**config.mk**
```make
export PLATFORM = ihp-sg13g2
export DESIGN_NAME = alu_divider
export DESIGN_NICKNAME = d
export VERILOG_FILES = /design/src/rtl/alu_pkg.sv /design/src/rtl/alu_div_step.sv /design/src/rtl/alu_or_reduce.sv /design/src/rtl/alu_divider.sv
export SDC_FILE = /design/constraint.sdc
export NUM_CORES = 1
export LEC_CHECK = 0
export BUFFER_PORTS_ARGS = -buffer_cell sg13g2_buf_2
export CORE_MARGIN = 35
export CORE_UTILIZATION = 45
export DETAILED_ROUTE_END_ITERATION = 8
export GPL_ROUTABILITY_DRIVEN = 0
export GPL_TIMING_DRIVEN = 1
export PLACE_DENSITY_LB_ADDON = 0.05
export RECOVER_POWER = 100
export SYNTH_ARGS = -nofsm -noshare
export SYNTH_HDL_FRONTEND = slang
export SYNTH_SLANG_ARGS = --single-unit
```
**constraint.sdc**
```tcl
create_clock -name clk -period 6.1 [get_ports clk]
set_input_delay 0.61 -clock clk [delete_from_list [all_inputs] [get_ports clk]]
set_output_delay 0.61 -clock clk [all_outputs]
set_load 0.01 [all_outputs]
```
**src/rtl/alu_pkg.sv**
```systemverilog
// alu_pkg: definitions shared across the ALU execute-stage blocks.
//   div_state_t   : divider FSM states (IDLE=0, PREP=1, ITER=2, FIX=3)
//   DIV_WIDTH     : default datapath width of the divider
//   DIV_LATENCY   : start-to-done latency of a full iterative divide
//   DIV_ZERO_QUOT : quotient returned for a zero divisor (all ones)
package alu_pkg;

  typedef enum logic [1:0] {
    IDLE = 2'd0,
    PREP = 2'd1,
    ITER = 2'd2,
    FIX  = 2'd3
  } div_state_t;

  localparam int unsigned DIV_WIDTH   = 32;
  localparam int unsigned DIV_LATENCY = DIV_WIDTH + 2;

  localparam logic [DIV_WIDTH-1:0] DIV_ZERO_QUOT = '1;

  // Latency of a full iterative divide for an arbitrary width.
  function automatic int unsigned div_latency(input int unsigned width);
    return width + 2;
  endfunction

endpackage

```
**src/rtl/alu_div_step.sv**
```systemverilog
// alu_div_step: one combinational radix-2 restoring division step.
//   rem      [WIDTH-1:0] in  : partial remainder
//   quo      [WIDTH-1:0] in  : quotient / remaining dividend bits
//   dvs_mag  [WIDTH-1:0] in  : divisor magnitude
//   rem_next [WIDTH-1:0] out : partial remainder after this step
//   quo_next [WIDTH-1:0] out : quotient after this step (new bit in LSB)
module alu_div_step #(
  parameter int unsigned WIDTH = 32
) (
  input  logic [WIDTH-1:0] rem,
  input  logic [WIDTH-1:0] quo,
  input  logic [WIDTH-1:0] dvs_mag,
  output logic [WIDTH-1:0] rem_next,
  output logic [WIDTH-1:0] quo_next
);

  logic [WIDTH:0] rem_sh;
  logic [WIDTH:0] trial;
  logic           fits;

  // Shifted remainder can reach WIDTH+1 bits; the subtraction is done at
  // that width so its top bit is a true borrow.
  assign rem_sh   = {rem, quo[WIDTH-1]};
  assign trial    = rem_sh - {1'b0, dvs_mag};
  assign fits     = ~trial[WIDTH];
  assign rem_next = fits ? trial[WIDTH-1:0] : rem_sh[WIDTH-1:0];
  assign quo_next = {quo[WIDTH-2:0], fits};

endmodule

```
**src/rtl/alu_or_reduce.sv**
```systemverilog
// alu_or_reduce: ALU OR-reduction block.
//   operand [WIDTH-1:0] in  : value to reduce
//   result              out : 1 when any operand bit is set
module alu_or_reduce #(
  parameter int unsigned WIDTH = 32
) (
  input  logic [WIDTH-1:0] operand,
  output logic             result
);

  assign result = |operand;

endmodule

```
**src/rtl/alu_divider.sv**
```systemverilog
// alu_divider: multi-cycle DIV/DIVU unit for the ALU execute stage.
// Radix-2 restoring, one quotient bit per cycle; zero divisors take a
// fast path to a one-cycle done.
//   clk, rst    : rising-edge clock, asynchronous active-high reset
//   start       : request, sampled only when idle
//   is_signed   : 1 = DIV, 0 = DIVU (latched with start)
//   dividend    : latched with start
//   divisor     : latched with start
//   flush       : synchronous abort, wins over start
//   busy        : operation in progress
//   done        : one-cycle pulse, results valid
//   quotient    : registered result, held until next done
//   remainder   : registered result, held until next done
//   div_by_zero : registered flag, held until next done
// Optional build macro ALU_DIV_EARLY_OUT_EN: skip iteration when
// |dividend| < |divisor|.
module alu_divider
  import alu_pkg::*;
#(
  parameter int unsigned WIDTH = 32
) (
  input  logic             clk,
  input  logic             rst,
  input  logic             start,
  input  logic             is_signed,
  input  logic [WIDTH-1:0] dividend,
  input  logic [WIDTH-1:0] divisor,
  input  logic             flush,
  output logic             busy,
  output logic             done,
  output logic [WIDTH-1:0] quotient,
  output logic [WIDTH-1:0] remainder,
  output logic             div_by_zero
);

  localparam int unsigned CNT_W = $clog2(WIDTH);

  div_state_t       state_q, state_d;
  logic [WIDTH-1:0] dvd_q, dvs_q, rem_q, quo_q;
  logic             sgn_q, sign_q_q, sign_r_q, dz_q;
  logic [CNT_W-1:0] cnt_q;

  logic             divisor_nz;
  logic [WIDTH-1:0] dvd_mag, dvs_mag;
  logic [WIDTH-1:0] step_rem, step_quo;
  logic             last_iter;

  alu_or_reduce #(.WIDTH(WIDTH)) u_or_reduce (
    .operand (divisor),
    .result  (divisor_nz)
  );

  alu_div_step #(.WIDTH(WIDTH)) u_div_step (
    .rem      (rem_q),
    .quo      (quo_q),
    .dvs_mag  (dvs_q),
    .rem_next (step_rem),
    .quo_next (step_quo)
  );

  assign dvd_mag   = (sgn_q && dvd_q[WIDTH-1]) ? (~dvd_q + WIDTH'(1)) : dvd_q;
  assign dvs_mag   = (sgn_q && dvs_q[WIDTH-1]) ? (~dvs_q + WIDTH'(1)) : dvs_q;
  assign last_iter = (cnt_q == CNT_W'(WIDTH - 1));
  assign busy      = (state_q != IDLE);

`ifdef ALU_DIV_EARLY_OUT_EN
  logic early_out;
  assign early_out = (dvd_mag < dvs_mag);
`endif

  always_ff @(posedge clk or posedge rst) begin
    if (rst) begin
      state_q <= IDLE;
    end else begin
      state_q <= state_d;
    end
  end

  always_comb begin
    state_d = state_q;
    case (state_q)
      IDLE: begin
        if (start && !flush) begin
          state_d = divisor_nz ? PREP : FIX;
        end
      end
      PREP: begin
        if (flush) begin
          state_d = IDLE;
        end else begin
`ifdef ALU_DIV_EARLY_OUT_EN
          state_d = early_out ? FIX : ITER;
`else
          state_d = ITER;
`endif
        end
      end
      ITER: begin
        if (flush) begin
          state_d = IDLE;
        end else if (last_iter) begin
          state_d = FIX;
        end
      end
      FIX:     state_d = IDLE;
      default: state_d = IDLE;
    endcase
  end

  // FIX always applies the sign corrections; the zero-divisor and
  // early-out paths preload their final values with both signs cleared
  // so FIX passes them through unchanged.
  always_ff @(posedge clk or posedge rst) begin
    if (rst) begin
      dvd_q       <= '0;
      dvs_q       <= '0;
      rem_q       <= '0;
      quo_q       <= '0;
      sgn_q       <= 1'b0;
      sign_q_q    <= 1'b0;
      sign_r_q    <= 1'b0;
      dz_q        <= 1'b0;
      cnt_q       <= '0;
      done        <= 1'b0;
      quotient    <= '0;
      remainder   <= '0;
      div_by_zero <= 1'b0;
    end else begin
      done <= 1'b0;
      case (state_q)
        IDLE: begin
          if (start && !flush) begin
            dvd_q <= dividend;
            dvs_q <= divisor;
            sgn_q <= is_signed;
            if (!divisor_nz) begin
              quo_q    <= '1;
              rem_q    <= dividend;
              sign_q_q <= 1'b0;
              sign_r_q <= 1'b0;
              dz_q     <= 1'b1;
            end else begin
              dz_q <= 1'b0;
            end
          end
        end
        PREP: begin
          if (!flush) begin
            dvs_q    <= dvs_mag;
            sign_q_q <= sgn_q & (dvd_q[WIDTH-1] ^ dvs_q[WIDTH-1]);
            sign_r_q <= sgn_q & dvd_q[WIDTH-1];
            cnt_q    <= '0;
`ifdef ALU_DIV_EARLY_OUT_EN
            if (early_out) begin
              quo_q    <= '0;
              rem_q    <= dvd_q;
              sign_q_q <= 1'b0;
              sign_r_q <= 1'b0;
            end else begin
              quo_q <= dvd_mag;
              rem_q <= '0;
            end
`else
            quo_q <= dvd_mag;
            rem_q <= '0;
`endif
          end
        end
        ITER: begin
          if (!flush) begin
            rem_q <= step_rem;
            quo_q <= step_quo;
            cnt_q <= cnt_q + CNT_W'(1);
          end
        end
        FIX: begin
          quotient    <= sign_q_q ? (~quo_q + WIDTH'(1)) : quo_q;
          remainder   <= sign_r_q ? (~rem_q + WIDTH'(1)) : rem_q;
          div_by_zero <= dz_q;
          done        <= 1'b1;
        end
        default: ;
      endcase
    end
  end

endmodule

```
==> results of run 1 <==
## sequential cells by signal, indices dropped and copies added (netlist names), 2 cells and up
name and flops:
state_q 2, cnt_q 5, dvd_q 32, quo_q 32
remainder 32, quotient 32, dvs_q 32, rem_q 32
## worst max path at each step
| stage | end | cells past startpoint | slack [ps] | from |
|---|---|---|---|---|
| 2_1_floorplan | cnt_q[0]$_DFFE_PP0P_ | 1 | 1810 | rst |
| 3_3_place_gp | rem_q[1]$_DFFE_PP0P_ | 13 | 3100 | divisor[30] |
| 3_5_place_dp | rem_q[24]$_DFFE_PP0P_ | 15 | 2940 | rem_q[5]$_DFFE_PP0P_ |
| 4_1_cts | rem_q[24]$_DFFE_PP0P_ | 15 | 2930 | rem_q[5]$_DFFE_PP0P_ |
| 5_1_grt | rem_q[24]$_DFFE_PP0P_ | 14 | 2600 | rem_q[3]$_DFFE_PP0P_ |
| 6_report | rem_q[24]$_DFFE_PP0P_ | 15 | 2960 | rem_q[5]$_DFFE_PP0P_ |
## where the power goes
part,switching [µW],internal (µW),total (µW)
Clock,410,735,1150
Combinational,888,632,1520
Sequential,264,2370,2640
## synthesized netlist by cell type (18+ instances only)
library cell / number
inv_1: 80
buf_1: 113
a221oi_1: 36
buf_2: 29
o21ai_1: 240
a22oi_1: 40
nand4_1: 19
nand2_1: 179
xnor2_1: 93
nand3_1: 30
dfrbpq_1: 205
nor2b_1: 38
a21oi_1: 81
a21o_1: 41
nor2_1: 71
nor4_1: 19
nand2b_1: 52
and3_1: 18
nor3_1: 54
mux2_1: 45
xor2_1: 51
## worst reg2reg max path, stage by stage, from the launching register on
cell and delay [ps]:
dfrbpq_1 280, nand2b_1 160, o21ai_1 150, or4_1 140, a21o_1 100, nand3_1 220
a221oi_1 390, a221oi_1 280, o21ai_1 220, and3_1 230, buf_1 150, buf_1 180
buf_1 180, nand3b_1 120, xor2_1 110, o21ai_1 90
## area by class of cell
type                       instances  area (µm²)
clock buffer                      34        1412
fill                            3112       26110
timing repair buffer             283        2175
multi-input combinational       1171       12060
inverter                          82       450.0
sequential                       205       10040
## kinds of logic after synthesis
kind of cell,Yosys count,synth area share
AO/OA/AOI/OAI,438,0.1836
XOR/XNOR,144,0.08742
buffers and inverters,236,0.07293
flip-flops,205,0.4200
multiplexers,45,0.03415
AND/OR/NAND/NOR,544,0.2019
## per-layer routing
layer,routed length (µm),up-vias,global-route usage
Metal3,26240,190,0.1370
Metal2,29240,5360,0.1884
Metal4,1148,4,0.001177
Metal1,-,6008,-
Metal5,32,-,0
## metrics by stage
step,cell area (µm²),instances,setup slack (ps),utilization
final,26140,1775,2956,0.5002
after global routing,26140,1775,2598,0.5002
after CTS,26330,1775,2932,0.5038
after detailed placement,24920,1741,2939,0.4768
after global placement,24920,1741,3100,0.4768
after floorplan,23910,1612,1808,-
==> impl_metrics.json, run 1 <==
{
  "rows": 60,
  "cts.clk_slew.worst_paths_ps": 30,
  "ys.flop_type": "dfrbpq_1",
  "maxCapViolCount": 0,
  "r2r_end": "rem_q[24]$_DFFE_PP0P_",
  "worstMarginPinSlew_ps": 429.2,
  "synthTopCellsByArea": "dfrbpq_1 42%, o21ai_1 9.1%, xnor2_1 5.6%",
  "start_util": 0.4576,
  "grt_pass1_vias": 12120,
  "fin_skew_ps": 15.39,
  "drt-total-wl_mm": 56.67,
  "fin_crit_sh": 0.5155,
  "fmax_ghz": 0.3180,
  "syn_area_um2": 23910,
  "final_nets": 1843,
  "peakVddDrop_uv": 4158,
  "die_y_um": 300.5,
  "drt-vias-per-instance": 6.514,
  "io-pin-count": 136,
  "cp_slowest_stage_delay_ps": 390,
  "ys_types": 37,
  "firstDrtPassIters": 5,
  "worstSetupPathType": "register to register",
  "crit_buf_inv": 3,
  "syn_to_final_growth_pct": 9.326,
  "r2r_cells": 15,
  "cts_hold_buf": 0,
  "remaining_drc_errors": 0,
  "setup_viol": 0,
  "grt_max_degree": 9,
  "worstPathRequired_ps": 6280,
  "grt_pass1_wl_mm": 85.49,
  "worstHoldStart": "quotient[6]$_DFFE_PP0P_",
  "r2r_setup_slack_ps": 2960,
  "crit_path_max_fanout": 8,
  "cellLeakagePower_uw": 1.760,
  "whs_ps": 277.3,
  "clk_latency_ps": 310,
  "clock_path_buffers": 3,
  "die_area_um2": 90300,
  "crit_arrival_ps": 3320,
  "n_tap_cell": 0,
  "numCtsBuffers": 31,
  "cpLargestDelayFamily": "compound AO/OA/AOI/OAI gates",
  "hp-class": "register to register",
  "rsz0062_at_grt": "false",
  "status": "completed",
  "mostFrequentLayoutCells": "240 x o21ai_1, 216 x buf_1, 205 x dfrbpq_1",
  "syn_nets": 1681,
  "power.density_nw_per_um2": 202.9,
  "dieWidth_um": 300.5,
  "cts_resized": 0,
  "dr_total_vias": 11560,
  "cts_root_buffer": "buf_8",
  "dp_hpwl_mm": 46.40,
  "yosysWarningCount": 1,
  "critPathLaunchType": "register",
  "drive_gt1_frac": 0.06141,
  "diodes": 0,
  "final_common_cell": "o21ai_1",
  "hold_viol": 0,
  "holdPathEnd": "quotient[6]$_DFFE_PP0P_",
  "final_antenna_net_count": 0,
  "endpoint_kind": "register",
  "synth_area_leader_cell": "dfrbpq_1",
  "hold-path-cell-count": 2,
  "wl_per_cell_um": 31.92,
  "synth_area_per_cell_um2": 14.83,
  "path_cells": "nand2b_1, o21ai_1, or4_1, a21o_1, nand3_1, a221oi_1, a221oi_1, o21ai_1, and3_1, buf_1, buf_1, buf_1, nand3b_1, xor2_1, o21ai_1",
  "drv_fanout": 0,
  "grt_use_total": 0.08042,
  "drv_slew": 0,
  "cts_tree": "built",
  "antenna_found_initial": 0,
  "clock-sinks": 205,
  "first_iter_violations": 615,
  "crit_slowest_cell": "a221oi_1",
  "syn_inst": 1612,
  "io_buffers": 135,
  "ys_seq_area_frac": 0.4200,
  "r2r-start": "rem_q[5]$_DFFE_PP0P_",
  "grt_remaining_overflow": 0,
  "finalPower_uw": 5304,
  "finalSetupTns_ps": 0,
  "core_um2": 52250,
  "fin_crit_ps": 3144,
  "max_slew_margin": 0.8288,
  "post-cts-setup-buffer-count": 0,
  "ys_ff_latch": 205,
  "htree_levels": 2,
  "synth_top_area_frac": 0.4200
}
No activity file was read; power rests on OpenSTA's default activity.
==> run 2, diff against run 1 <==
--- a/config.mk
+++ b/config.mk
@@ -5,6 +5,7 @@
 export SDC_FILE = /design/constraint.sdc
 export NUM_CORES = 1
 export LEC_CHECK = 0
+export ABC_AREA = 1
 export BUFFER_PORTS_ARGS = -buffer_cell sg13g2_buf_2
 export CORE_MARGIN = 35
 export CORE_UTILIZATION = 45
==> constraint.sdc (replaced) <==
create_clock -name clk -period 2.9 [get_ports clk]
set_input_delay 0.29 -clock clk [delete_from_list [all_inputs] [get_ports clk]]
set_output_delay 0.29 -clock clk [all_outputs]
set_load 0.01 [all_outputs]
==> run 2 against run 1 <==
  * The run now ends with setup timing unresolved
  * Total power grew to 3.2 times the previous value
  * Maximum frequency shrank 5.3%
  * Die area shrank 0.48%
  * Sequential share of layout area shrank 5.6 points
  * Combinational power grew to 5.5 times the previous value
  * Utilization grew 8.9 points
  * Global-route usage grew 0.82 points
  * Via count grew 19%
==> impl_metrics.json, run 2 <==
{
  "final_common_cell": "buf_1",
  "hold_viol": 0,
  "cellLeakagePower_uw": 1.511,
  "n_tap_cell": 0,
  "critPathLaunchType": "register",
  "core_um2": 52040,
  "synth_area_leader_cell": "dfrbpq_1",
  "remaining_drc_errors": 0,
  "yosysMostFrequentCell": "nand2_1",
  "cts_tree": "built",
  "die_y_um": 299.8,
  "violations": "setup timing",
  "drive_gt1_frac": 0.1611,
  "setup_viol": 54,
  "crit_path_max_fanout": 2,
  "cts.clk_slew.worst_paths_ps": 30,
  "wl_per_cell_um": 25.43,
  "io_buffers": 135,
  "maxCapViolCount": 0,
  "synth_top_area_frac": 0.4227,
  "drt-vias-per-instance": 5.710,
  "peakVddDrop_uv": 16010,
  "syn_to_final_growth_pct": 28.99,
  "finalSetupTns_ps": -13430,
  "power.density_nw_per_um2": 558.1,
  "fillers": 2905,
  "htree_levels": 2,
  "max_slew_margin": 0.8626,
  "ys.flop_type": "dfrbpq_1",
  "drv_slew": 0,
  "antenna_found_initial": 0,
  "numCtsBuffers": 31,
  "fmax_ghz": 0.3012,
  "worstMarginPinSlew_ps": 344.5,
  "multi_input_area_um2": 11430,
  "grt_pass1_vias": 14110,
  "ys_types": 33,
  "syn_inst": 1648,
  "grt_use_total": 0.08861,
  "final_antenna_net_count": 0,
  "rows": 60,
  "worstSetupPathType": "register to register",
  "grt_max_degree": 9,
  "firstDrtPassIters": 5,
  "dr_total_vias": 13760,
  "synth_area_per_cell_um2": 14.42,
  "hp-class": "primary input to register",
  "rsz0062_at_grt": "true",
  "seqCellArea_um2": 10060,
  "cp_slowest_stage_delay_ps": 190,
  "fin_crit_sh": 1.145,
  "start_util": 0.4566,
  "drv_fanout": 0,
  "grt_remaining_overflow": 0,
  "cts_root_buffer": "buf_8",
  "crit_slowest_cell": "dfrbpq_2",
  "dp_hpwl_mm": 44.17,
  "drt-total-wl_mm": 61.26,
  "fin_skew_ps": 9.699,
  "synthTopCellsByArea": "dfrbpq_1 42%, a21oi_1 7.4%, nand2_1 6.9%",
  "cts_hold_buf": 0,
  "grt_pass1_wl_mm": 95.03,
  "status": "complete, but fails checks",
  "ys_ff_latch": 205,
  "worstPathRequired_ps": 3070,
  "endpoint_kind": "register",
  "syn_nets": 1717,
  "ys_seq_area_frac": 0.4227,
  "synth_common_cells": "225 x nand2_1, 205 x dfrbpq_1, 194 x a21oi_1",
  "crit_arrival_ps": 3490,
  "clock_path_buffers": 3,
  "first_iter_violations": 815,
  "dieWidth_um": 299.8,
  "syn_area_um2": 23760,
  "clk_latency_ps": 310,
  "finalWorstSetupSlack_ps": -419.9,
  "io-pin-count": 136,
  "mostFrequentLayoutCells": "704 x buf_1, 198 x dfrbpq_1, 184 x a21oi_1",
  "diodes": 0,
  "final_nets": 2477,
  "cpMostUsedCell": "buf_1",
  "yosysWarningCount": 1,
  "die_area_um2": 89870,
  "whs_ps": 166.1,
  "clock-sinks": 205,
  "fin_crit_ps": 3320
}
[run 2: cell types whose count changed in the layout (fill, tap and decap cells not counted), sizes merged, moves of 83 or more]
| cell | delta |
|---|---|
| inv | +94 |
| a21oi | +117 |
| nor2 | +120 |
| buf | +540 |
| o21ai | -101 |
| nand2 | +83 |
[run 2: worst max-delay path, delay by kind of cell (launching register included)]
kind / cells / cell delay, ps
buffers and inverters: 32 / 2170
AOI/OAI and AO/OA: 2 / 110
and+or+nand+nor: 8 / 730
DFF: 1 / 190
[run 2: area by class of cell]
cell class,instances,share of cell area
Multi-Input combinational cell,1171,0.3729
Sequential cell,205,0.3281
Timing Repair Buffer,823,0.2170
Clock buffer,34,0.04606
Inverter,176,0.03588
[run 2: metrics by stage]
| step | std cells | area, µm² | power, µW | utilization | worst slack, ps |
|---|---|---|---|---|---|
| after floorplan | 1648 | 23760 | 10830 | - | 12.87 |
| after detailed placement | 2008 | 25900 | 12540 | 0.4977 | -233.9 |
| final | 2409 | 30650 | 17100 | 0.5889 | -419.9 |
| after global routing | 2409 | 30650 | 18300 | 0.5889 | -725.1 |
| after CTS | 2438 | 30470 | 16520 | 0.5856 | -131.6 |
| after global placement | 2008 | 25900 | 12470 | 0.4977 | -211.0 |
[run 2: cell families after synthesis]
| family | synth area share |
|---|---|
| xor+xnor | 0.06904 |
| mux | 0.006110 |
| flops | 0.4227 |
| buf+inv | 0.1099 |
| simple gates | 0.2198 |
| compound gates | 0.1724 |
[run 2: final timing paths]
kind                       depth (start not counted)                     start                        to  slack [ps]
hold / removal                                     3              dividend[10]     dvd_q[10]$_DFFE_PP0P_         170
max in group asynchronous                          5                       rst     dvs_q[11]$_DFFE_PP0P_        1690
hold reg to reg                                    2  remainder[0]$_DFFE_PP0P_  remainder[0]$_DFFE_PP0P_         290
setup / recovery                                  42      dvd_q[2]$_DFFE_PP0P_      quo_q[9]$_DFFE_PP0P_        -420
min in group asynchronous                          3                       rst     quo_q[28]$_DFFE_PP0P_         530
setup reg to reg                                  42      dvd_q[2]$_DFFE_PP0P_      quo_q[9]$_DFFE_PP0P_        -420
[run 2: report_power, final]
group / internal (µW) / switching (µW) / total (µW)
Clock: 1550 / 862 / 2410
Sequential: 5640 / 684 / 6320
Combinational: 3910 / 4460 / 8380
Total: 11100 / 6010 / 17100
[run 2: layer usage]
metal | track usage | wire (µm) | up-vias
Metal1 | - | - | 7120
Metal2 | 0.2235 | 32260 | 6208
Metal3 | 0.1341 | 25610 | 426
Metal4 | 0.006366 | 3382 | 2
Metal5 | 0 | 0 | -
[run 2: timing repair]
item,in CTS,in global routing
pin swaps,26,90
setup buffers,396,85
hold endpoints to repair,0,0
gates resized for setup,52,118
endpoints found under the setup margin,42,64
==> run 3, diff against run 2 <==
==> constraint.sdc (replaced) <==
create_clock -name clk -period 2.9 [get_ports clk]
set_input_delay 0.58 -clock clk [delete_from_list [all_inputs] [get_ports clk]]
set_output_delay 0.58 -clock clk [all_outputs]
set_load 0.01 [all_outputs]
==> run 3 against run 2 <==
  * The run still ends with setup timing unresolved
  * Worst hold slack gained 120 ps
  * Non-clock buffer count shrank 15
  * Critical endpoint is now rem_q[28]$_DFFE_PP0P_
  * Global-route usage grew 0.23 points
  * Clock skew grew 5.8 ps
  * Largest cell class unchanged
==> impl_metrics.json, run 3 (synthesis results as in run 2) <==
{
  "status": "complete, but fails checks",
  "violations": "setup timing",
  "cts.clk_slew.worst_paths_ps": 30,
  "clk_latency_ps": 310,
  "numCtsBuffers": 31,
  "grt_use_total": 0.09088,
  "core_um2": 52040,
  "mostFrequentLayoutCells": "696 x buf_1, 200 x dfrbpq_1, 184 x a21oi_1",
  "drv_slew": 0,
  "worstMarginPinSlew_ps": 400.3,
  "htree_levels": 2,
  "die_area_um2": 89870,
  "whs_ps": 289.7,
  "grt_pass1_vias": 14130,
  "fmax_ghz": 0.2893,
  "fin_crit_ps": 3457,
  "wl_per_cell_um": 26.11,
  "io_buffers": 135,
  "grtUsagemetal3": 0.1332,
  "grt_max_degree": 9,
  "final_common_cell": "buf_1",
  "endpoint_kind": "register",
  "first_iter_violations": 790,
  "io-pin-count": 136,
  "setup_viol": 52,
  "power.density_nw_per_um2": 566.4,
  "remaining_drc_errors": 0,
  "cellLeakagePower_uw": 1.517,
  "fin_area_um2": 30370,
  "fin_crit_sh": 1.192,
  "dp_cells": 1998,
  "use_metal2": 0.2284,
  "drt-vias-per-instance": 5.777,
  "cpLargestDelayFamily": "simple AND/OR/NAND/NOR gates",
  "crit_path_max_fanout": 3,
  "grt_pass1_wl_mm": 96.80,
  "r2r_cells": 45,
  "rows": 60,
  "fin_skew_ps": 15.52,
  "cts_tree": "built",
  "max_slew_margin": 0.8403,
  "final_cells": 2394,
  "crit_buf_inv": 15,
  "n_tap_cell": 0,
  "finalWorstSetupSlack_ps": -556.6,
  "drt-total-wl_mm": 62.52,
  "hold-path-cell-count": 2,
  "diodes": 0,
  "die_y_um": 299.8,
  "cpMostUsedCell": "nand2_2",
  "rsz0062_at_grt": "true",
  "crit_slowest_cell": "dfrbpq_2",
  "hold_viol": 0,
  "start_util": 0.4566,
  "syn_to_final_growth_pct": 27.80,
  "clock-sinks": 205,
  "maxCapViolCount": 0,
  "grt_remaining_overflow": 0,
  "clock_path_buffers": 3,
  "fillers": 2952,
  "cts_root_buffer": "buf_8",
  "cts_hold_buf": 0,
  "antenna_found_initial": 0,
  "path_depth": 45,
  "crit_arrival_ps": 3630,
  "worstSetupPathType": "register to register",
  "drv_fanout": 0,
  "peakVddDrop_uv": 10870,
  "grt.busiest_layer": "Metal2",
  "cp_slowest_stage_delay_ps": 220,
  "firstDrtPassIters": 5,
  "dr_total_vias": 13830,
  "dpl-instance-area_um2": 25830,
  "dp_hpwl_mm": 44.25,
  "fin_util": 0.5835,
  "drive_gt1_frac": 0.1500,
  "gr-usage-metal4": 0.01273,
  "critPathLaunchType": "register",
  "hp-class": "register to register",
  "dp_slack_ps": -291.5,
  "worstPathRequired_ps": 3070,
  "dieWidth_um": 299.8,
  "final_nets": 2462,
  "final_antenna_net_count": 0
}
[run 3: cell types whose count changed in the layout (fill, tap and decap cells not counted), moves of 3 or more]
cell     delta
buf_1       -8
buf_16      -3
buf_2       -5
inv_1       +3
inv_2       -4
nand2_1    +11
nand2_2    -11
[run 3: tightest hold or removal path, cell delays in order (launching register included)]
cell and delay (ps):
dfrbpq_1 180, nand2_1 40, o21ai_1 40
[run 3: power by group]
group / switching, µW / total (µW) / internal (µW)
combinational: 4640 / 8480 / 3830
sequential: 681 / 6320 / 5630
clock: 862 / 2410 / 1550
[run 3: cell type report]
cell class | count | area, µm² | share of cell area
repair buffers | 808 | 6445 | 0.2122
inverters | 176 | 1098 | 0.03615
multi-input cells | 1171 | 11360 | 0.3741
clock buffers | 34 | 1412 | 0.04649
flip-flops and latches | 205 | 10050 | 0.3310
[run 3: final timing paths]
| kind | from | to | slack (ps) |
|---|---|---|---|
| worst min-delay path | remainder[0]$_DFFE_PP0P_ | remainder[0]$_DFFE_PP0P_ | 290 |
| worst max-delay path | rem_q[1]$_DFFE_PP0P_ | rem_q[28]$_DFFE_PP0P_ | -560 |
| max in group asynchronous | rst | dvs_q[10]$_DFFE_PP0P_ | 1360 |
| worst min register to register | remainder[0]$_DFFE_PP0P_ | remainder[0]$_DFFE_PP0P_ | 290 |
| worst max register to register | rem_q[1]$_DFFE_PP0P_ | rem_q[28]$_DFFE_PP0P_ | -560 |
| min in group asynchronous | rst | quotient[27]$_DFFE_PP0P_ | 750 |
[run 3: routing by layer]
metal | routed length, µm | up-vias
Metal3 | 25450 | 504
Metal2 | 32890 | 6251
Metal5 | 0 | -
Metal1 | - | 7074
Metal4 | 4179 | 0
[run 3: through the flow]
| stage | power (µW) | TNS (ps) |
|---|---|---|
| 5_1_grt | 18400 | -36220 |
| 6_report | 17200 | -19760 |
| 3_5_place_dp | 12460 | -9181 |
| 3_3_place_gp | 12380 | -6448 |
| 4_1_cts | 16890 | -5126 |
| 2_1_floorplan | 10830 | 0 |
[run 3: repair_timing]
item | CTS | global route
hold endpoints to repair | 0 | 0
setup buffers | 418 | 86
resized for setup | 84 | 64
pin swaps | 52 | 59
endpoints found under the setup margin | 41 | 68
